This design was run with a modified .lib file in place of the original IHP SG13G2 PDK's. Gate delays, capacitances and power were changed (see the excerpt below), so these are not the results of the original IHP SG13G2. The PDK's .lef, .gds and wire RC files are unchanged.

**config.mk**
```make
export PLATFORM = ihp-sg13g2
export DESIGN_NAME = uart_byte_receiver
export DESIGN_NICKNAME = d
export VERILOG_FILES = /design/src/rtl/uart_byte_receiver.sv
export SDC_FILE = /design/constraint.sdc
export NUM_CORES = 1
export LEC_CHECK = 0
export BUFFER_PORTS_ARGS = -buffer_cell sg13g2_buf_2
export CAP_MARGIN = 20
export CORE_MARGIN = 30
export CORE_UTILIZATION = 50
export CTS_BUF_LIST = sg13g2_buf_8 sg13g2_buf_16
export DETAILED_ROUTE_END_ITERATION = 16
export LIB_FILES = /design/modified/sg13g2_stdcell_typ_1p20V_25C.lib
export PLACE_DENSITY = 0.68
export RECOVER_POWER = 50
export SLEW_MARGIN = 15
export SYNTH_ARGS = -nofsm -noshare
export SYNTH_HDL_FRONTEND = slang
export SYNTH_SLANG_ARGS = --single-unit
```
**constraint.sdc**
```tcl
create_clock -name clk -period 2.4 [get_ports clk]
set_input_delay 0.12 -clock clk [delete_from_list [all_inputs] [get_ports clk]]
set_output_delay 0.12 -clock clk [all_outputs]
set_load 0.01 [all_outputs]
```
**src/rtl/uart_byte_receiver.sv**
```systemverilog
// uart_byte_receiver: 8N1 UART receiver with mid-bit sampling, valid/ready
// output handshake and sticky framing/overrun error flag.
// Optional even parity (8E1 frames) when UART_RX_EVEN_PARITY_EN is defined.
module uart_byte_receiver #(
    parameter int CLOCK_RATE = 48000000,
    parameter int BAUD_RATE  = 115200
) (
    input  logic       clk,
    input  logic       reset,
    input  logic       en,
    input  logic       in,
    output logic [7:0] out,
    output logic       valid,
    input  logic       ready,
    output logic       err
);

    localparam int CLKS_PER_BIT = CLOCK_RATE / BAUD_RATE;
    localparam int HALF_BIT     = CLKS_PER_BIT / 2;
    localparam int CNT_W        = (CLKS_PER_BIT > 2) ? $clog2(CLKS_PER_BIT) : 1;

    // Counters count down to zero, so they are loaded with (period - 1).
    localparam logic [CNT_W-1:0] BIT_LOAD  = CNT_W'(CLKS_PER_BIT - 1);
    localparam logic [CNT_W-1:0] HALF_LOAD = CNT_W'(HALF_BIT - 1);

`ifdef UART_RX_EVEN_PARITY_EN
    typedef enum logic [2:0] {IDLE, START, DATA, PARITY, STOP} state_t;
`else
    typedef enum logic [2:0] {IDLE, START, DATA, STOP} state_t;
`endif

    state_t           state_reg, state_next;
    logic [CNT_W-1:0] cnt_reg, cnt_next;
    logic [2:0]       bit_cnt_reg, bit_cnt_next;
    logic [7:0]       shift_reg, shift_next;
    logic [7:0]       out_reg, out_next;
    logic             valid_reg, valid_next;
    logic             err_reg, err_next;
    logic [1:0]       sync_reg;
    logic             rx_s;
    logic             cnt_zero;
    logic             byte_ok;

`ifdef UART_RX_EVEN_PARITY_EN
    logic             parity_bad_reg, parity_bad_next;
`endif

    assign rx_s     = sync_reg[1];
    assign cnt_zero = (cnt_reg == '0);

`ifdef UART_RX_EVEN_PARITY_EN
    assign byte_ok = rx_s && !parity_bad_reg;
`else
    assign byte_ok = rx_s;
`endif

    assign out   = out_reg;
    assign valid = valid_reg;
    assign err   = err_reg;

    // Two-flop synchronizer; preset high so a line held low across reset
    // does not look like a fresh start bit at the instant reset releases.
    always_ff @(posedge clk) begin
        if (reset) begin
            sync_reg <= 2'b11;
        end else begin
            sync_reg <= {sync_reg[0], in};
        end
    end

    // State and datapath registers.
    always_ff @(posedge clk) begin
        if (reset) begin
            state_reg      <= IDLE;
            cnt_reg        <= '0;
            bit_cnt_reg    <= '0;
            shift_reg      <= '0;
            out_reg        <= '0;
            valid_reg      <= 1'b0;
            err_reg        <= 1'b0;
`ifdef UART_RX_EVEN_PARITY_EN
            parity_bad_reg <= 1'b0;
`endif
        end else begin
            state_reg      <= state_next;
            cnt_reg        <= cnt_next;
            bit_cnt_reg    <= bit_cnt_next;
            shift_reg      <= shift_next;
            out_reg        <= out_next;
            valid_reg      <= valid_next;
            err_reg        <= err_next;
`ifdef UART_RX_EVEN_PARITY_EN
            parity_bad_reg <= parity_bad_next;
`endif
        end
    end

    // Next-state logic: frame sequencing, byte delivery, handshake and errors.
    always_comb begin
        state_next      = state_reg;
        cnt_next        = cnt_reg;
        bit_cnt_next    = bit_cnt_reg;
        shift_next      = shift_reg;
        out_next        = out_reg;
        valid_next      = valid_reg;
        err_next        = err_reg;
`ifdef UART_RX_EVEN_PARITY_EN
        parity_bad_next = parity_bad_reg;
`endif

        // Consumption works regardless of enable; a byte completing on the
        // same edge overrides this below.
        if (valid_reg && ready) begin
            valid_next = 1'b0;
        end

        if (!en) begin
            state_next = IDLE;
        end else begin
            case (state_reg)
                IDLE: begin
                    if (!rx_s) begin
                        bit_cnt_next = '0;
                        cnt_next     = HALF_LOAD;
                        state_next   = START;
                    end
                end

                START: begin
                    if (cnt_zero) begin
                        if (!rx_s) begin
                            // Confirmed start bit: a new frame begins, so the
                            // sticky error from earlier frames is dropped.
                            err_next   = 1'b0;
                            cnt_next   = BIT_LOAD;
                            state_next = DATA;
                        end else begin
                            state_next = IDLE;
                        end
                    end else begin
                        cnt_next = cnt_reg - 1'b1;
                    end
                end

                DATA: begin
                    if (cnt_zero) begin
                        shift_next   = {rx_s, shift_reg[7:1]};
                        cnt_next     = BIT_LOAD;
                        bit_cnt_next = bit_cnt_reg + 1'b1;
                        if (bit_cnt_reg == 3'd7) begin
`ifdef UART_RX_EVEN_PARITY_EN
                            state_next = PARITY;
`else
                            state_next = STOP;
`endif
                        end
                    end else begin
                        cnt_next = cnt_reg - 1'b1;
                    end
                end

`ifdef UART_RX_EVEN_PARITY_EN
                PARITY: begin
                    if (cnt_zero) begin
                        parity_bad_next = rx_s ^ (^shift_reg);
                        cnt_next        = BIT_LOAD;
                        state_next      = STOP;
                    end else begin
                        cnt_next = cnt_reg - 1'b1;
                    end
                end
`endif

                STOP: begin
                    if (cnt_zero) begin
                        state_next = IDLE;
                        if (byte_ok) begin
                            out_next   = shift_reg;
                            valid_next = 1'b1;
                            if (valid_reg && !ready) begin
                                err_next = 1'b1;
                            end
                        end else begin
                            err_next = 1'b1;
                        end
                    end else begin
                        cnt_next = cnt_reg - 1'b1;
                    end
                end

                default: begin
                    state_next = IDLE;
                end
            endcase
        end
    end

endmodule

```
**ihp-sg13g2_excerpts/config.mk**
```make
# From ihp-sg13g2/config.mk (excerpt)
# The design's config.mk overrides what is set with ?=.
export DONT_USE_CELLS += \
sg13g2_lgcp_1 \
sg13g2_sighold \
sg13g2_slgcp_1 \
sg13g2_dfrbp_2
export IO_PLACER_V ?= Metal2
export IO_PLACER_H ?= Metal3
export CORE_MARGIN ?= 17.5
export PLACE_DENSITY ?= 0.65
export MIN_ROUTING_LAYER    ?= Metal2
export MAX_ROUTING_LAYER    ?= Metal5
```
**ihp-sg13g2_excerpts/tech.lef**
```lef
# From ihp-sg13g2/lef/sg13g2_tech.lef (excerpt)
LAYER Metal2
  TYPE ROUTING ;
  DIRECTION VERTICAL ;
  PITCH 0.48 ;
  WIDTH 0.20 ;
END Metal2
LAYER Metal3
  TYPE ROUTING ;
  DIRECTION HORIZONTAL ;
  PITCH 0.42 ;
  WIDTH 0.20 ;
END Metal3
LAYER Metal4
  TYPE ROUTING ;
  DIRECTION VERTICAL ;
  PITCH 0.48 ;
  WIDTH 0.20 ;
END Metal4
LAYER Metal5
  TYPE ROUTING ;
  DIRECTION HORIZONTAL ;
  PITCH 0.42 ;
  WIDTH 0.20 ;
END Metal5
# From ihp-sg13g2/lef/sg13g2_stdcell.lef (excerpt)
SITE CoreSite
  CLASS CORE ;
  SIZE 0.48 BY 3.78 ;
END CoreSite
```
**ihp-sg13g2_excerpts/setRC.tcl**
```tcl
# From ihp-sg13g2/setRC.tcl (excerpt)
# Resistance in kohm and capacitance in pF, per um of wire. Final timing uses extracted values instead.
set_layer_rc -layer Metal2 -resistance 2.53519E-03 -capacitance 1.69121E-04
set_layer_rc -layer Metal3 -resistance 1.54329E-03 -capacitance 1.82832E-04
set_layer_rc -layer Metal4 -resistance 6.31424E-04 -capacitance 1.66454E-04
set_layer_rc -layer Metal5 -resistance 6.84051E-04 -capacitance 8.57431E-05
set_wire_rc -signal -resistance 2.07259E-03 -capacitance 1.73072E-04
set_wire_rc -clock -resistance 2.48603E-03 -capacitance 1.44812E-04
```
**ihp-sg13g2_excerpts/modified/cells.lib**
```liberty
/* modified .lib: these are not the original PDK's values */
/* Excerpt of the modified library that the flow read. Cells: for some kinds of gate, the type with
   the most instances after synthesis of the first run. It also covers part of the worst setup path
   after synthesis of the first run. Some of that path's arcs have their delay table, with only the
   index points near the path's slews and loads. The other tables are samples, cut to their first
   index points. Other cells, attributes and tables are omitted. */
/* /design/modified/sg13g2_stdcell_typ_1p20V_25C.lib (modified) */
library (sg13g2_stdcell_typ_1p20V_25C) {
  delay_model : table_lookup;
  capacitive_load_unit (1,pf);
  leakage_power_unit : "1pW";
  time_unit : "1ns";
  voltage_unit : "1V";
  nom_voltage : 1.2;
  power_lut_template (POWER_7x7ds1) {
    variable_1 : input_transition_time;
    variable_2 : total_output_net_capacitance;
  }
  lu_table_template (TIMING_DELAY_7x7ds1) {
    variable_1 : input_net_transition;
    variable_2 : total_output_net_capacitance;
  }
  power_lut_template (passive_POWER_7x1ds1) {
    variable_1 : input_transition_time;
  }
  cell (sg13g2_a21oi_1) {
    area : 9.072;
    cell_leakage_power : 171.716;
    pin (Y) {
      direction : "output";
      function : "!((A1*A2)+B1)";
      timing () {
        related_pin : "A1";
        timing_sense : negative_unate;
        timing_type : combinational;
        cell_fall (TIMING_DELAY_7x7ds1) {
          index_1 ("0.0186, 0.0966, 0.174");
          index_2 ("0.001, 0.0234");
          values ( \
            "0.0375128, 0.127563", \
            "0.065201, 0.167473", \
            "0.082523, 0.202574" \
          );
        }
      }
      internal_power () {
        related_pin : "B1";
        rise_power (POWER_7x7ds1) {
          index_1 ("0.0186, 0.0966, 0.174");
          index_2 ("0.001, 0.0234");
          values ( \
            "0.00163154, 0.00195706", \
            "0.00158829, 0.00177601", \
            "0.00170033, 0.00172032" \
          );
        }
      }
    }
    pin (A1) {
      direction : "input";
      capacitance : 0.00304406;
    }
    pin (A2) {
      direction : "input";
      capacitance : 0.00307998;
    }
    pin (B1) {
      direction : "input";
      capacitance : 0.00290707;
    }
  }
  cell (sg13g2_and2_1) {
    area : 9.072;
    cell_leakage_power : 224.304;
    pin (X) {
      direction : "output";
      function : "(A*B)";
      timing () {
        related_pin : "A";
        timing_sense : positive_unate;
        timing_type : combinational;
        cell_rise (TIMING_DELAY_7x7ds1) {
          index_1 ("0.0186, 0.0966");
          index_2 ("0.001, 0.0234, 0.039");
          values ( \
            "0.078231, 0.159397, 0.210966", \
            "0.116215, 0.198529, 0.250009" \
          );
        }
      }
    }
    pin (A) {
      direction : "input";
      capacitance : 0.00259341;
    }
    pin (B) {
      direction : "input";
      capacitance : 0.00258684;
    }
  }
  cell (sg13g2_buf_1) {
    area : 7.2576;
    cell_leakage_power : 189.745;
    pin (X) {
      direction : "output";
      function : "A";
    }
    pin (A) {
      direction : "input";
      capacitance : 0.00262553;
    }
  }
  cell (sg13g2_buf_4) {
    area : 14.5152;
    pin (X) {
      direction : "output";
      function : "A";
      timing () {
        related_pin : "A";
        timing_sense : positive_unate;
        timing_type : combinational;
        cell_fall (TIMING_DELAY_7x7ds1) {
          index_1 ("0.0186, 0.0966");
          index_2 ("0.001, 0.0936");
          values ( \
            "0.0605713, 0.122847", \
            "0.0968497, 0.160103" \
          );
        }
      }
    }
    pin (A) {
      direction : "input";
      capacitance : 0.00429449;
    }
  }
  cell (sg13g2_dfrbpq_1) {
    area : 48.9888;
    cell_leakage_power : 924.034;
    pin (Q) {
      direction : "output";
      function : "IQ";
      timing () {
        related_pin : "CLK";
        timing_sense : non_unate;
        timing_type : rising_edge;
        cell_fall (TIMING_DELAY_7x7ds1) {
          index_1 ("0.0186, 0.0966, 0.174");
          index_2 ("0.001, 0.0234, 0.039");
          values ( \
            "0.188228, 0.255124, 0.297352", \
            "0.234111, 0.301161, 0.343556", \
            "0.264956, 0.331971, 0.374319" \
          );
        }
      }
    }
    pin (CLK) {
      direction : "input";
      capacitance : 0.00296356;
      internal_power () {
        rise_power (passive_POWER_7x1ds1) {
          index_1 ("0.0186, 0.0966");
          values ( \
            "0.00596527, 0.00575667" \
          );
        }
      }
    }
    pin (D) {
      direction : "input";
      capacitance : 0.00151899;
    }
    pin (RESET_B) {
      direction : "input";
      capacitance : 0.00544273;
    }
    ff (IQ,IQN) {
      clear : "RESET_B'";
      clocked_on : "CLK";
      next_state : "D";
    }
  }
  cell (sg13g2_inv_1) {
    area : 5.4432;
    cell_leakage_power : 177.039;
    pin (Y) {
      direction : "output";
      function : "!(A)";
      timing () {
        related_pin : "A";
        timing_sense : negative_unate;
        timing_type : combinational;
        cell_rise (TIMING_DELAY_7x7ds1) {
          index_1 ("0.0186, 0.0966");
          index_2 ("0.001, 0.0234");
          values ( \
            "0.0168631, 0.0696155", \
            "0.0326634, 0.104451" \
          );
        }
      }
    }
    pin (A) {
      direction : "input";
      capacitance : 0.00229396;
    }
  }
  cell (sg13g2_mux2_1) {
    area : 18.144;
    cell_leakage_power : 613.384;
    pin (X) {
      direction : "output";
      function : "(!S*A0)+(S*A1)";
      timing () {
        related_pin : "A0";
        timing_sense : positive_unate;
        timing_type : combinational;
        cell_rise (TIMING_DELAY_7x7ds1) {
          index_1 ("0.0186, 0.0966");
          index_2 ("0.001, 0.0234, 0.039");
          values ( \
            "0.0614324, 0.116346, 0.150862", \
            "0.0890472, 0.144219, 0.178811" \
          );
        }
      }
    }
    pin (A0) {
      direction : "input";
      capacitance : 0.0025303;
    }
    pin (A1) {
      direction : "input";
      capacitance : 0.002625;
    }
    pin (S) {
      direction : "input";
      capacitance : 0.00459578;
    }
  }
  cell (sg13g2_nand2_1) {
    area : 7.2576;
    cell_leakage_power : 134.055;
    pin (Y) {
      direction : "output";
      function : "!(A*B)";
      timing () {
        related_pin : "B";
        timing_sense : negative_unate;
        timing_type : combinational;
        cell_rise (TIMING_DELAY_7x7ds1) {
          index_1 ("0.0186, 0.0966");
          index_2 ("0.001, 0.0234, 0.039");
          values ( \
            "0.0230368, 0.0785062, 0.116176", \
            "0.0454458, 0.116122, 0.154871" \
          );
        }
      }
      internal_power () {
        related_pin : "B";
        rise_power (POWER_7x7ds1) {
          index_1 ("0.0186, 0.0966, 0.174");
          index_2 ("0.001, 0.0234, 0.039");
          values ( \
            "0.00128516, 0.00138236, 0.0013661", \
            "0.00118465, 0.00129268, 0.0012961", \
            "0.0012613, 0.00125205, 0.0012765" \
          );
        }
      }
    }
    pin (A) {
      direction : "input";
      capacitance : 0.00227988;
    }
    pin (B) {
      direction : "input";
      capacitance : 0.00235271;
    }
  }
  cell (sg13g2_nor2_1) {
    area : 7.2576;
    cell_leakage_power : 116.922;
    pin (Y) {
      direction : "output";
      function : "!(A+B)";
    }
    pin (A) {
      direction : "input";
      capacitance : 0.00297987;
    }
    pin (B) {
      direction : "input";
      capacitance : 0.00286068;
    }
  }
  cell (sg13g2_nor4_2) {
    area : 21.7728;
    pin (Y) {
      direction : "output";
      function : "!(A+B+C+D)";
      timing () {
        related_pin : "A";
        timing_sense : negative_unate;
        timing_type : combinational;
        cell_rise (TIMING_DELAY_7x7ds1) {
          index_1 ("0.0186, 0.0966");
          index_2 ("0.001, 0.0468, 0.078");
          values ( \
            "0.0934114, 0.324336, 0.479215", \
            "0.114794, 0.346181, 0.501616" \
          );
        }
      }
    }
    pin (A) {
      direction : "input";
      capacitance : 0.0056437;
    }
    pin (B) {
      direction : "input";
      capacitance : 0.00560282;
    }
    pin (C) {
      direction : "input";
      capacitance : 0.00555862;
    }
    pin (D) {
      direction : "input";
      capacitance : 0.00542329;
    }
  }
  cell (sg13g2_o21ai_1) {
    area : 9.072;
    cell_leakage_power : 283.674;
    pin (Y) {
      direction : "output";
      function : "!((A1+A2)*B1)";
      timing () {
        related_pin : "A1";
        timing_sense : negative_unate;
        timing_type : combinational;
        cell_rise (TIMING_DELAY_7x7ds1) {
          index_1 ("0.0186, 0.0966, 0.174");
          index_2 ("0.001, 0.0234, 0.039");
          values ( \
            "0.0882308, 0.295188, 0.436899", \
            "0.12586, 0.337962, 0.480047", \
            "0.150327, 0.37457, 0.517175" \
          );
        }
      }
    }
    pin (A1) {
      direction : "input";
      capacitance : 0.00276467;
    }
    pin (A2) {
      direction : "input";
      capacitance : 0.00273929;
    }
    pin (B1) {
      direction : "input";
      capacitance : 0.0026319;
    }
  }
  cell (sg13g2_or2_1) {
    area : 9.072;
    cell_leakage_power : 249.322;
    pin (X) {
      direction : "output";
      function : "(A+B)";
      timing () {
        related_pin : "A";
        timing_sense : positive_unate;
        timing_type : combinational;
        cell_fall (TIMING_DELAY_7x7ds1) {
          index_1 ("0.0966, 0.174");
          index_2 ("0.001, 0.0234");
          values ( \
            "0.161156, 0.247577", \
            "0.188225, 0.276867" \
          );
        }
      }
    }
    pin (A) {
      direction : "input";
      capacitance : 0.00204906;
    }
    pin (B) {
      direction : "input";
      capacitance : 0.00190661;
    }
  }
  cell (sg13g2_tiehi) {
    area : 7.2576;
    cell_leakage_power : 111.487;
    pin (L_HI) {
      direction : "output";
      function : "1";
    }
  }
  cell (sg13g2_xnor2_1) {
    area : 14.5152;
    cell_leakage_power : 523.923;
    pin (Y) {
      direction : "output";
      function : "!(A^B)";
      timing () {
        related_pin : "A";
        timing_sense : non_unate;
        timing_type : combinational;
        cell_rise (TIMING_DELAY_7x7ds1) {
          index_1 ("0.0186, 0.0966");
          index_2 ("0.001, 0.0234, 0.039");
          values ( \
            "0.069083, 0.236747, 0.350961", \
            "0.104061, 0.2776, 0.392276" \
          );
        }
      }
    }
    pin (A) {
      direction : "input";
      capacitance : 0.00584666;
    }
    pin (B) {
      direction : "input";
      capacitance : 0.00529184;
    }
  }
}
```
(results with the modified .lib)
* Word level (Yosys, flattened, before mapping)
Index checks and enable logic that the tools add are counted.
Word-level totals: output and inout bits 10, flip-flop bits (word level) 35, word-level logic and storage cells 66, input bits 5
Operators by class: add/subtract/negate cells 2, muxes and demuxes 27, bitwise logic cells 1, equal/unequal tests 13, reductions and logical operators 15
Operator list (number):
- 9-bit 2-to-1 mux | 5
- 9-bit case mux with 4 select lines | 1
- 3-bit 2-to-1 mux | 7
- 2-bit inequality test (second input constant) | 7
- 3-bit case mux with 4 select lines | 1
- 1-bit 2-to-1 mux | 10
- 5-bit AND reduction | 2
- 9-bit zero test | 1
- 9-bit by 1-bit subtractor with 9-bit output (second input constant) | 1
- 4-bit AND reduction | 2
- 3-bit by 2-bit == test with 1-bit output (second input constant) | 2
- 3-bit inequality test (second input constant) | 2
- 3-bit case mux with 2 select lines | 1
- 6-bit AND reduction | 1
- 2-bit nonzero test | 2
- 4-bit nonzero test | 1
- 3-bit by 1-bit adder with 3-bit output (second input constant) | 1
- 3-bit by 1-bit == test with 1-bit output (second input constant) | 1
- 3-bit == test (second input constant) | 1
- 3-bit zero test | 1
- 3-bit AND reduction | 1
- 1-bit logical AND | 2
- 2-bit 2-to-1 mux | 1
- 1-bit case mux with 2 select lines | 1
- other kinds (3) | 3

* Depth between registers and ports, before layout
Gate-level depths: netlist of the first run.
depth in word-level cells 6, mapped depth 7, gate-level depth less buffers 5

* Worst setup path after synthesis of the first run
No wires, ideal clock.
path kind reg-to-reg, start register cnt_reg[5], end register out_reg[0], in the netlist out[0], data arrival time 972 ps, path slack 1275 ps, clock period less this slack 1125 ps, path buffers 1, stages on the path, launching flop included 7, cell sequence dfrbpq_1 -> nor4_2 -> nand4_1 -> or2_1 -> buf_4 -> nand2_1 -> a21oi_1
On the way: cells in the longest elaborated chain, start to end 2
Ends and longest elaborated chain:
- start, declared | RTL line 33 | logic [CNT_W-1:0] cnt_reg, cnt_next;
- start signal, assigned | RTL line 86 | cnt_reg <= cnt_next;
- 9-bit zero test | RTL line 49 | assign cnt_zero = (cnt_reg == '0);
- 4-bit AND reduction (no line)
- end signal, assigned | RTL line 89 | out_reg <= out_next;
- end, declared | RTL line 36 | logic [7:0] out_reg, out_next;
Every way passes these cells. A chain may end at the register's enable or synchronous reset.

* Worst setup path in the final report of the first run
Same ends and word-level chain as after synthesis.

* Cells and area after synthesis of the first run, for the excerpt's cell types
Cells by type:
- nand2_1 | number 45, area of all instances 326.6 um^2
- dfrbpq_1 | number 34, area of all instances 1665.6 um^2
- a21oi_1 | number 31, area of all instances 281.2 um^2
- nor2_1 | number 11, area of all instances 79.8 um^2
- o21ai_1 | number 8, area of all instances 72.6 um^2
- or2_1 | number 7, area of all instances 63.5 um^2
- inv_1 | number 6, area of all instances 32.7 um^2
- buf_1 | number 5, area of all instances 36.3 um^2
- mux2_1 | number 4, area of all instances 72.6 um^2
- and2_1 | number 3, area of all instances 27.2 um^2
- buf_4 | number 2, area of all instances 29.0 um^2
- nor4_2 | number 1, area of all instances 21.8 um^2
- xnor2_1 | number 1, area of all instances 14.5 um^2
- tiehi | number 1, area of all instances 7.3 um^2
- types not in the excerpt (15) | number 40, area of all instances 437.3 um^2
- all cells | number 199, area of all instances 3167.9 um^2

* Worst setup path after synthesis of the first run, arc by arc
No wires, ideal clock.
Launch: path kind reg-to-reg, launch clock arrival 0.0000 ns
Arc by arc:
- dfrbpq_1 | arc CLK to Q, transitions rise to fall, input slew 0.0000 ns, fanout 6, load capacitance 0.0227 pF, cell delay 0.2422 ns, output arrival 0.2422 ns
- nor4_2 | arc A to Y, transitions fall to rise, input slew 0.0937 ns, fanout 6, load capacitance 0.0151 pF, cell delay 0.1852 ns, output arrival 0.4274 ns
- nand4_1 | arc C to Y, transitions rise to fall, input slew 0.1590 ns, fanout 5, load capacitance 0.0127 pF, cell delay 0.1895 ns, output arrival 0.6168 ns
- or2_1 | arc A to X, transitions fall to fall, input slew 0.1565 ns, fanout 1, load capacitance 0.0041 pF, cell delay 0.1944 ns, output arrival 0.8112 ns
- buf_4 | arc A to X, transitions fall to fall, input slew 0.0442 ns, fanout 9, load capacitance 0.0212 pF, cell delay 0.0861 ns, output arrival 0.8973 ns
- nand2_1 | arc B to Y, transitions fall to rise, input slew 0.0309 ns, fanout 1, load capacitance 0.0030 pF, cell delay 0.0318 ns, output arrival 0.9291 ns
- a21oi_1 | arc A1 to Y, transitions rise to fall, input slew 0.0266 ns, fanout 1, load capacitance 0.0015 pF, cell delay 0.0425 ns, output arrival 0.9716 ns
At the end point: data arrival time 0.9716 ns, required time 2.2464 ns, path slack 1.2748 ns

(results with the modified .lib)
==> impl_results.md, run 1 <==
- Status: complete, no violations
- Top cells by area, synth: dfrbpq_1 (53%), nand2_1 (10%), a21oi_1 (8.9%)
- Share of power burned in registers: 52.2%
- Critical path type: flop to flop
- Setup Fix Bufs, Post-CTS: 0
- Final Setup Violations: 0
- Hold Crit Depth: 2
- Vias in the first global route: 1512
- Peak VDD IR: 1406 µV
- CTS sink cnt: 34
- Pleak: 292.9 nW
- Worst Path Required: 2.41 ns
- Detailed Route Iter0 Violations: 95
- Worst Skew: 0.001705 ns
- Synth unique cells: 29
- Sw Ratio: 24.44%
- Area growth, synth to finish: 17.81%
- Fmax: 628.7 MHz
- PostCTS Resize Cnt: 0
- Initial Util: 52.91%
- Crit path buffers/inverters: 1
- Util after Layout: 62.33%
- Relative slew slack: 83.92%
- TNS Setup: 0 ns
- Crit-path max FO: 7
- Clk slew on worst S/H paths: 0.03 ns
- Crit path max-delay family: simple AND/OR/NAND/NOR gates
- Yosys warnings: 1
- Pwr/cell area: 215.3 nW/µm²
- Die ar.: 19490 µm²
- Min-delay worst type: input port to flop
- TritonCTS clock tree: done
- Core region area: 5988 µm²
- Comb pwr share: 4.7%
- Critical Path Slowest Stage Cell: nor4_1
- H-tree depth: 3
- Hold_sp: reset
- Tap Cells: 0
- Synth top area share: 52.58%
- RD Place Congestion: 0.4825
- Routed len/inst: 19.74 µm
- Internal power: 0.0006068 W
- Pin count of the biggest net entering global routing: 9
- Layout fillers: 321
- Crit path arrival time: 1.61 ns
- Register Area: 1666 µm²
- First-pass GRT wire length: 8668 µm
- Die X-Extent: 139.6 µm
- DR DRC count: 0
- Share of layout cells above drive strength 1: 5.747%
- Total GRT Usage: 3.823%
- Vias per cell: 5.586
- Max FFs per register: 9
- Crit start category: flop
- Die Y: 139.6 µm
- Worst setup margin: 0.8093 ns
- Yosys top cell by area: dfrbpq_1
- Ant. Diodes: 0
- Clk Latency, worst-skew pair: 0.17 ns
- Hold EP: bit_cnt_reg[0]
- Root buffer cell: buf_8
- Worst Reg-to-Reg Cells: 6
- Synth Flop Type: dfrbpq_1
- CP max stage delay: 0.38 ns
- Final #Nets: 262
- Wirelength, routed: 5153 µm
- Synth Instances: 199
- Total CTS buffers: 9
- Fin crit period: 1.591 ns
- Max-fanout violation count: 0
- Placed wire-length estimate: 3894 µm
- Hold Buf Count CTS: 0
- Row count: 20
- Count leader, synth: nand2_1
- Max-Cap Viols: 0
- Post-synth top cells: nand2_1 (45), dfrbpq_1 (34), a21oi_1 (31)
- Multi-input combinational cell area: 1377 µm²
- Clock share of power: 43.1%
- DP Worst Slack: 1.016 ns
- Slew @ Worst Pin: 0.4031 ns
- Clk buf depth: 2
- CP Capture Type: flop
- Drt pass-1 iters: 4
- Number of port buffers: 14
- Worst path cell trace: nor4_1, nand4_1, or2_1, buf_1, nand2_1, a21oi_1
- Total gr overflow: 0
- Syn_area_per_cell: 15.92 µm²
- RSZ-0062 raised after global routing: false
- Reg-to-reg critical path endpoint: out[0]
- Max Slew Vio Count: 0
- R2r setup slk: 0.81 ns
- Sw Pwr: 0.0001964 W
- Via Count: 1458
- Fin. Hold Viols: 0
- Top Ports: 15
- Synth Register Bits: 34
- FF-to-FF Start: cnt_reg[5]
- Antenna-violating nets left: 0
- Initial antenna violation count: 0
- Sequential share of the synthesized area: 52.58%
- Tcrit/Tclk final: 66.28%
- Mapped Area: 3168 µm²
-- metrics by stage --
| step | std cells | total power (W) | area (µm²) | hold WS [ns] |
|---|---|---|---|---|
| after detailed placement | 246 | 0.0004596 | 3518 | 0.2500 |
| after CTS | 261 | 0.0008133 | 3763 | 0.06590 |
| after floorplan | 232 | 0.0004491 | 3407 | 0.2176 |
| final | 261 | 0.0008034 | 3732 | 0.08030 |
| after global placement | 246 | 0.0004588 | 3518 | 0.2459 |
| after global routing | 261 | 0.0008419 | 3732 | 0.07881 |
-- cell type report --
| type | instances | area share (%) |
|---|---|---|
| repair buffers | 22 | 4.424 |
| multi-input cells | 150 | 36.90 |
| clock inverters | 6 | 0.8751 |
| inverters | 6 | 0.8751 |
| clock buffers | 9 | 5.688 |
| tie cells | 34 | 6.612 |
| flip-flops and latches | 34 | 44.63 |
-- cell usage in the layout (no fill, tap or decap), types with 7 or more instances in the layout --
| master | count |
|---|---|
| nand2_1 | 45 |
| dfrbpq_1 | 34 |
| tiehi | 34 |
| a21oi_1 | 31 |
| buf_1 | 19 |
| inv_1 | 12 |
| nor2_1 | 11 |
| buf_8 | 9 |
| o21ai_1 | 8 |
| or2_1 | 7 |
| nand2b_1 | 7 |
-- worst max path at each step --
stage | start | to | cells after the start
finish | cnt_reg[5] | out[0] | 6
global route | cnt_reg[5] | out[0] | 6
CTS | cnt_reg[5] | out[0] | 6
detailed placement | cnt_reg[5] | out[6] | 6
global placement | cnt_reg[5] | out[6] | 6
floorplan | cnt_reg[5] | out[0] | 6
-- worst reg2reg max path, stage delays in order, from the launching register on --
cell	delay, ns
dfrbpq_1	0.28
nor4_1	0.38
nand4_1	0.28
or2_1	0.25
buf_1	0.14
nand2_1	0.06
a21oi_1	0.06
-- routing by layer --
metal / vias up / wire length [µm] / track usage, % / part of all wire (%)
Metal1: 794 / - / - / -
Metal2: 640 / 2754 / 9.528 / 53
Metal3: 24 / 2273 / 6.141 / 44
Metal4: 0 / 125 / 0 / 2.4
Metal5: - / 0 / 0 / 0
-- cell families after synthesis --
logic type	after synthesis	share of synthesized area, %
AND/OR/NAND/NOR	100	27.26
AO/OA/AOI/OAI	45	13.80
flip-flops	34	52.58
buffers and inverters	14	3.379
multiplexers	4	2.291
XOR/XNOR	1	0.4582
other	1	0.2291
-- power groups by stage --
| stage | Combinational, W | Clock (W) | Sequential, W |
|---|---|---|---|
| after global placement | 0.0000361 | 0 | 0.000423 |
| final | 0.0000380 | 0.000346 | 0.000419 |
| after floorplan | 0.0000274 | 0 | 0.000422 |
| after CTS | 0.0000369 | 0.000357 | 0.000419 |
| after global routing | 0.0000432 | 0.000379 | 0.000420 |
| after detailed placement | 0.0000367 | 0 | 0.000423 |
Note: power is estimated with default switching activity, not from simulation.
==> inputs of run 2 (changes only) <==
- clock period: 2.4 -> 1.6 ns (I/O delays scaled with it)
(results with the modified .lib)
==> run 2 against run 1 <==
Effect of this change:
- routed wire length up 2.5%
- non-clock buffer count up 2
- critical endpoint unchanged
- largest power group unchanged
- sequential power grew 50%
- clock power grew 53%
==> impl_results.md, run 2 (synthesis results as in run 1) <==
- H-tree depth: 3 (unchanged)
- Antenna-violating nets left: 0 (unchanged)
- Total CTS buffers: 9 (unchanged)
- Min-delay worst type: input port to flop
- Clk slew on worst S/H paths: 0.03 ns (about the same)
- Relative slew slack: 88.84% (+4.9 points)
- Worst path cell trace: nor4_2, nand4_1, or2_1, buf_1, nand2_1, a21oi_1
- Crit start category: flop
- CP max stage delay: 0.28 ns (-0.10 ns)
- Die ar.: 19490 µm² (unchanged)
- Tap Cells: 0 (unchanged)
- Pin count of the biggest net entering global routing: 9 (unchanged)
- RSZ-0062 raised after global routing: false
- Vias in the first global route: 1445 (-4.4%)
- Total gr overflow: 0 (unchanged)
- Metal4 wire len: 199 µm (+59%)
- Wirelength, routed: 5283 µm (+2.5%)
- Cell Area, Placed: 3533 µm² (+0.41%)
- Most frequent cells in the layout: nand2_1 (45), dfrbpq_1 (34), tiehi (34)
- Detailed Route Iter0 Violations: 105 (+11%)
- Clk Latency, worst-skew pair: 0.17 ns (about the same)
- Via Count: 1492 (+2.3%)
- Worst Skew: 0.003325 ns (+0.001621 ns)
- Final Setup Violations: 0 (unchanged)
- Share of layout cells above drive strength 1: 6.084% (+0.34 points)
- Drt pass-1 iters: 4 (unchanged)
- Critical path type: flop to flop
- Util after Layout: 62.76% (+0.42 points)
- Clk buf depth: 2 (unchanged)
- Fin. Hold Viols: 0 (unchanged)
- Worst Path Required: 1.62 ns (-0.79 ns)
- Tcrit/Tclk final: 89.36% (+23 points)
- Max-Cap Viols: 0 (unchanged)
- Crit path arrival time: 1.45 ns (-0.16 ns)
- Metal2 WL: 2831 µm (+2.8%)
- Vias per cell: 5.673 (+1.6%)
- PostCTS Resize Cnt: 0 (unchanged)
- Top Ports: 15 (unchanged)
- Pwr/cell area: 323.4 nW/µm² (+50%)
- Status: complete, no violations
- Total power: 0.001215 W (+51%)
- Max Slew Vio Count: 0 (unchanged)
- Setup Fix Bufs, Post-CTS: 0 (unchanged)
- CP Capture Type: flop
- Placed wire-length estimate: 4004 µm (+2.8%)
- Metal3 routed WL: 2226 µm (-2.1%)
- Area growth, synth to finish: 18.61%
- Critical Path Slowest Stage Cell: dfrbpq_1
- Fin crit period: 1.430 ns (-0.1609 ns)
- Most common cell after layout, fill and taps aside: nand2_1
- Die Y: 139.6 µm (unchanged)
- Final Cell Area: 3758 µm² (+0.68%)
- Pleak: 292.8 nW (about the same)
- Peak VDD IR: 3739 µV (+170%)
- First-pass GRT wire length: 8683 µm (+0.17%)
- Crit-path max FO: 6 (-1)
- Slew @ Worst Pin: 0.2799 ns (-0.1232 ns)
- Core region area: 5988 µm² (unchanged)
- TNS Setup: 0 ns (unchanged)
- Routed len/inst: 20.09 µm (+1.7%)
- CTS sink cnt: 34 (unchanged)
- Hold Buf Count CTS: 0 (unchanged)
- Ant. Diodes: 0 (unchanged)
- Final #Nets: 264 (+0.76%)
- Max FFs per register: 9 (unchanged)
- TritonCTS clock tree: done
- Fmax: 699.4 MHz (+11%)
- Max-fanout violation count: 0 (unchanged)
- Initial Util: 52.91% (unchanged)
- Initial antenna violation count: 0 (unchanged)
- Row count: 20 (unchanged)
- Die X-Extent: 139.6 µm (unchanged)
- Root buffer cell: buf_8
- Total GRT Usage: 3.970% (+0.15 points)
- Number of port buffers: 14 (unchanged)
- RD Place Congestion: 0.4824 (about the same)
- DR DRC count: 0 (unchanged)
-- run 2: where the power goes --
part | total, W | switching, W | internal [W]
clock | 0.000529 | 0.000257 | 0.000272
sequential | 0.000629 | 0.00000507 | 0.000624
combinational | 0.0000571 | 0.0000424 | 0.0000147
total | 0.00122 | 0.000304 | 0.000911
-- run 2: worst max-delay path, delay by kind of cell (launching register included) --
family / cells / cell delay [ns]
simple gates: 4 / 0.80
buf+inv: 1 / 0.13
compound gates: 1 / 0.05
flops: 1 / 0.28
-- run 2: layer usage --
metal,share of wire (%),GRT usage (%),vias to the layer above
Metal1,-,-,799
Metal2,54,10.25,649
Metal3,42,6.069,40
Metal4,3.8,0.04648,4
Metal5,0.45,0,-
-- run 2: final timing paths --
kind	start	to	slack (ns)	depth (start not counted)
hold / removal	reset	err	0.08	2
hold reg to reg	out[2]	out[2]	0.33	2
setup / recovery	cnt_reg[5]	out[0]	0.17	6
setup reg to reg	cnt_reg[5]	out[0]	0.17	6
-- run 2: layout make-up --
type / instances / area, µm²
Timing Repair Buffer: 24 / 179.6
Clock inverter: 6 / 32.66
Inverter: 6 / 32.66
Fill cell: 313 / 2230
Clock buffer: 9 / 212.3
Sequential cell: 34 / 1666
Multi-Input combinational cell: 150 / 1388
Tie cell: 34 / 246.8
-- run 2: metrics by stage --
| stage | setup WS (ns) | std cells | hold slack (ns) |
|---|---|---|---|
| after floorplan | 0.4748 | 232 | 0.1776 |
| after global placement | 0.2872 | 248 | 0.2291 |
| after detailed placement | 0.2114 | 248 | 0.2351 |
| after CTS | 0.1844 | 263 | 0.04519 |
| after global routing | 0.07139 | 263 | 0.08515 |
| final | 0.1703 | 263 | 0.08372 |
==> inputs of run 3 (changes only) <==
- CELL_PAD_IN_SITES_DETAIL_PLACEMENT: default -> 0
- CELL_PAD_IN_SITES_GLOBAL_PLACEMENT: default -> 1
- CORE_ASPECT_RATIO: default -> 1.75
- CORE_UTILIZATION: 50 -> 47
- GPL_TIMING_DRIVEN: default -> 0
- PLACE_DENSITY: 0.68 -> 0.79
- REMOVE_ABC_BUFFERS: default -> 1
(results with the modified .lib)
==> run 3 against run 2 <==
Effect of this change:
- utilization down 5.0 points
- critical endpoint is now cnt_reg[7]
- largest power group unchanged
- sequential power about the same
- routed wire length up 7.4%
- sequential share of layout area unchanged
- setup slack worse by 0.090 ns
- critical path type unchanged
==> impl_results.md, run 3 (synthesis results as in run 1) <==
- Status: complete, no violations
- H-tree depth: 3 (unchanged)
- Final Cell Area: 3758 µm² (unchanged)
- Total GRT Usage: 4.173% (+0.20 points)
- Inst Count DP: 248 (unchanged)
- Pleak: 347.5 nW (+19%)
- Vias per cell: 5.700 (+0.47%)
- Comb pwr share: 4.9% (+0.2 points)
- CP Capture Type: flop
- Clk Latency, worst-skew pair: 0.17 ns (about the same)
- Tap Cells: 0 (unchanged)
- Root buffer cell: buf_8
- Antenna-violating nets left: 0 (unchanged)
- RD Place Congestion: 0.4798 (-0.54%)
- Layout fillers: 371 (+19%)
- Row count: 28 (+40%)
- Fmax: 658.0 MHz (-5.9%)
- Peak VDD IR: 3798 µV (+1.6%)
- Total CTS buffers: 9 (unchanged)
- Routed len/inst: 21.57 µm (+7.4%)
- Hold Buf Count CTS: 0 (unchanged)
- Detailed Route Iter0 Violations: 88 (-16%)
- Share of power burned in registers: 51.7% (about the same)
- Total gr overflow: 0 (unchanged)
- Crit-path max FO: 8 (+2)
- Fin cells: 263 (unchanged)
- Area growth, synth to finish: 18.61% (unchanged)
- Die X-Extent: 122.1 µm (-13%)
- Final #Nets: 264 (unchanged)
- Crit path arrival time: 1.54 ns (+0.09 ns)
- DR DRC count: 0 (unchanged)
- Setup Fix Bufs, Post-CTS: 0 (unchanged)
- TritonCTS clock tree: done
- Die Y: 168.6 µm (+21%)
- R2r setup slk: 0.08 ns (-0.09 ns)
- Initial Util: 48.72% (-4.2 points)
- CTS sink cnt: 34 (unchanged)
- Internal power: 0.0009105 W (about the same)
- Max-fanout violation count: 0 (unchanged)
- Clock share of power: 43.4% (about the same)
- Relative slew slack: 85.81% (-3.0 points)
- Fin. Hold Viols: 0 (unchanged)
- Wirelength, routed: 5674 µm (+7.4%)
- Clk buf depth: 2 (unchanged)
- Clk slew on worst S/H paths: 0.03 ns (about the same)
- Tcrit/Tclk final: 94.99% (+5.6 points)
- Vias in the first global route: 1474 (+2.0%)
- Max-Cap Viols: 0 (unchanged)
- Pwr/cell area: 323.5 nW/µm² (about the same)
- Sw Ratio: 25.07% (+0.044 points)
- Worst Skew: 0.002837 ns (-0.0004880 ns)
- Final Setup Violations: 0 (unchanged)
- Max FFs per register: 9 (unchanged)
- Via Count: 1499 (+0.47%)
- PostCTS Resize Cnt: 0 (unchanged)
- Most common cell after layout, fill and taps aside: nand2_1
- Die ar.: 20580 µm² (+5.6%)
- Worst Path Required: 1.62 ns (about the same)
- Crit start category: flop
- RSZ-0062 raised after global routing: false
- Fin crit period: 1.520 ns (+0.09010 ns)
- Number of port buffers: 14 (unchanged)
- Initial antenna violation count: 0 (unchanged)
- Cell Area, Placed: 3533 µm² (unchanged)
- TNS Setup: 0 ns (unchanged)
- Core region area: 6503 µm² (+8.6%)
- Critical path type: flop to flop
- First-pass GRT wire length: 9129 µm (+5.1%)
- Sw Pwr: 0.0003048 W (+0.21%)
- Pin count of the biggest net entering global routing: 9 (unchanged)
- Placed wire-length estimate: 4360 µm (+8.9%)
- Most frequent cells in the layout: nand2_1 (45), dfrbpq_1 (34), tiehi (34)
- Top Ports: 15 (unchanged)
- Ant. Diodes: 0 (unchanged)
- Share of layout cells above drive strength 1: 6.084% (unchanged)
- Min-delay worst type: input port to flop
- Slew @ Worst Pin: 0.3559 ns (+0.07596 ns)
- Drt pass-1 iters: 4 (unchanged)
- Max Slew Vio Count: 0 (unchanged)
## run 3: cell counts in the layout (fill, tap and decap cells not counted)
No cell type changed its count.
## run 3: final timing paths
kind / from / to / depth (start not counted)
max: state_reg[1] / cnt_reg[7] / 7
max reg2reg: state_reg[1] / cnt_reg[7] / 7
min: en / state_reg[0] / 3
min reg2reg: out[1] / out[1] / 2
## run 3: final cells by class
class                      instances  area [µm²]  share of cell area, %
sequential                        34        1666                  44.33
multi-input combinational        150        1388                  36.94
tie                               34       246.8                  6.567
clock buffer                       9       212.3                  5.649
timing repair buffer              24       179.6                  4.780
clock inverter                     6       32.66                 0.8691
inverter                           6       32.66                 0.8691
## run 3: power groups by stage
stage / clock, W / sequential [W] / combinational, W
2_1_floorplan: 0 / 0.000633 / 0.0000354
3_3_place_gp: 0 / 0.000635 / 0.0000517
3_5_place_dp: 0 / 0.000634 / 0.0000573
4_1_cts: 0.000542 / 0.000629 / 0.0000576
5_1_grt: 0.000578 / 0.000629 / 0.0000675
6_report: 0.000527 / 0.000629 / 0.0000594
## run 3: metrics by stage
step                power (W)  setup WS [ns]  hold WS (ns)  util (%)
finish               0.001216        0.08017        0.1012     57.78
global route         0.001275        0.01791       0.08841     57.78
CTS                  0.001229         0.1067       0.06358     58.09
detailed placement  0.0006914         0.1210        0.2473     54.32
global placement    0.0006865         0.1919        0.2695     53.21
floorplan           0.0006684         0.4725        0.1367         -
## run 3: metal layers
layer	vias to the layer above	track usage [%]	routed length, µm
Metal5	-	0	0
Metal4	0	0	144
Metal3	26	5.568	2069
Metal1	802	-	-
Metal2	671	11.74	3460
## run 3: critical path, stage by stage, from the launching register on
cell and delay (ns):
dfrbpq_1 0.21, buf_1 0.14, buf_1 0.18, or2_1 0.26, nand2_1 0.08, a21oi_1 0.21
and4_1 0.26, nor3_1 0.04
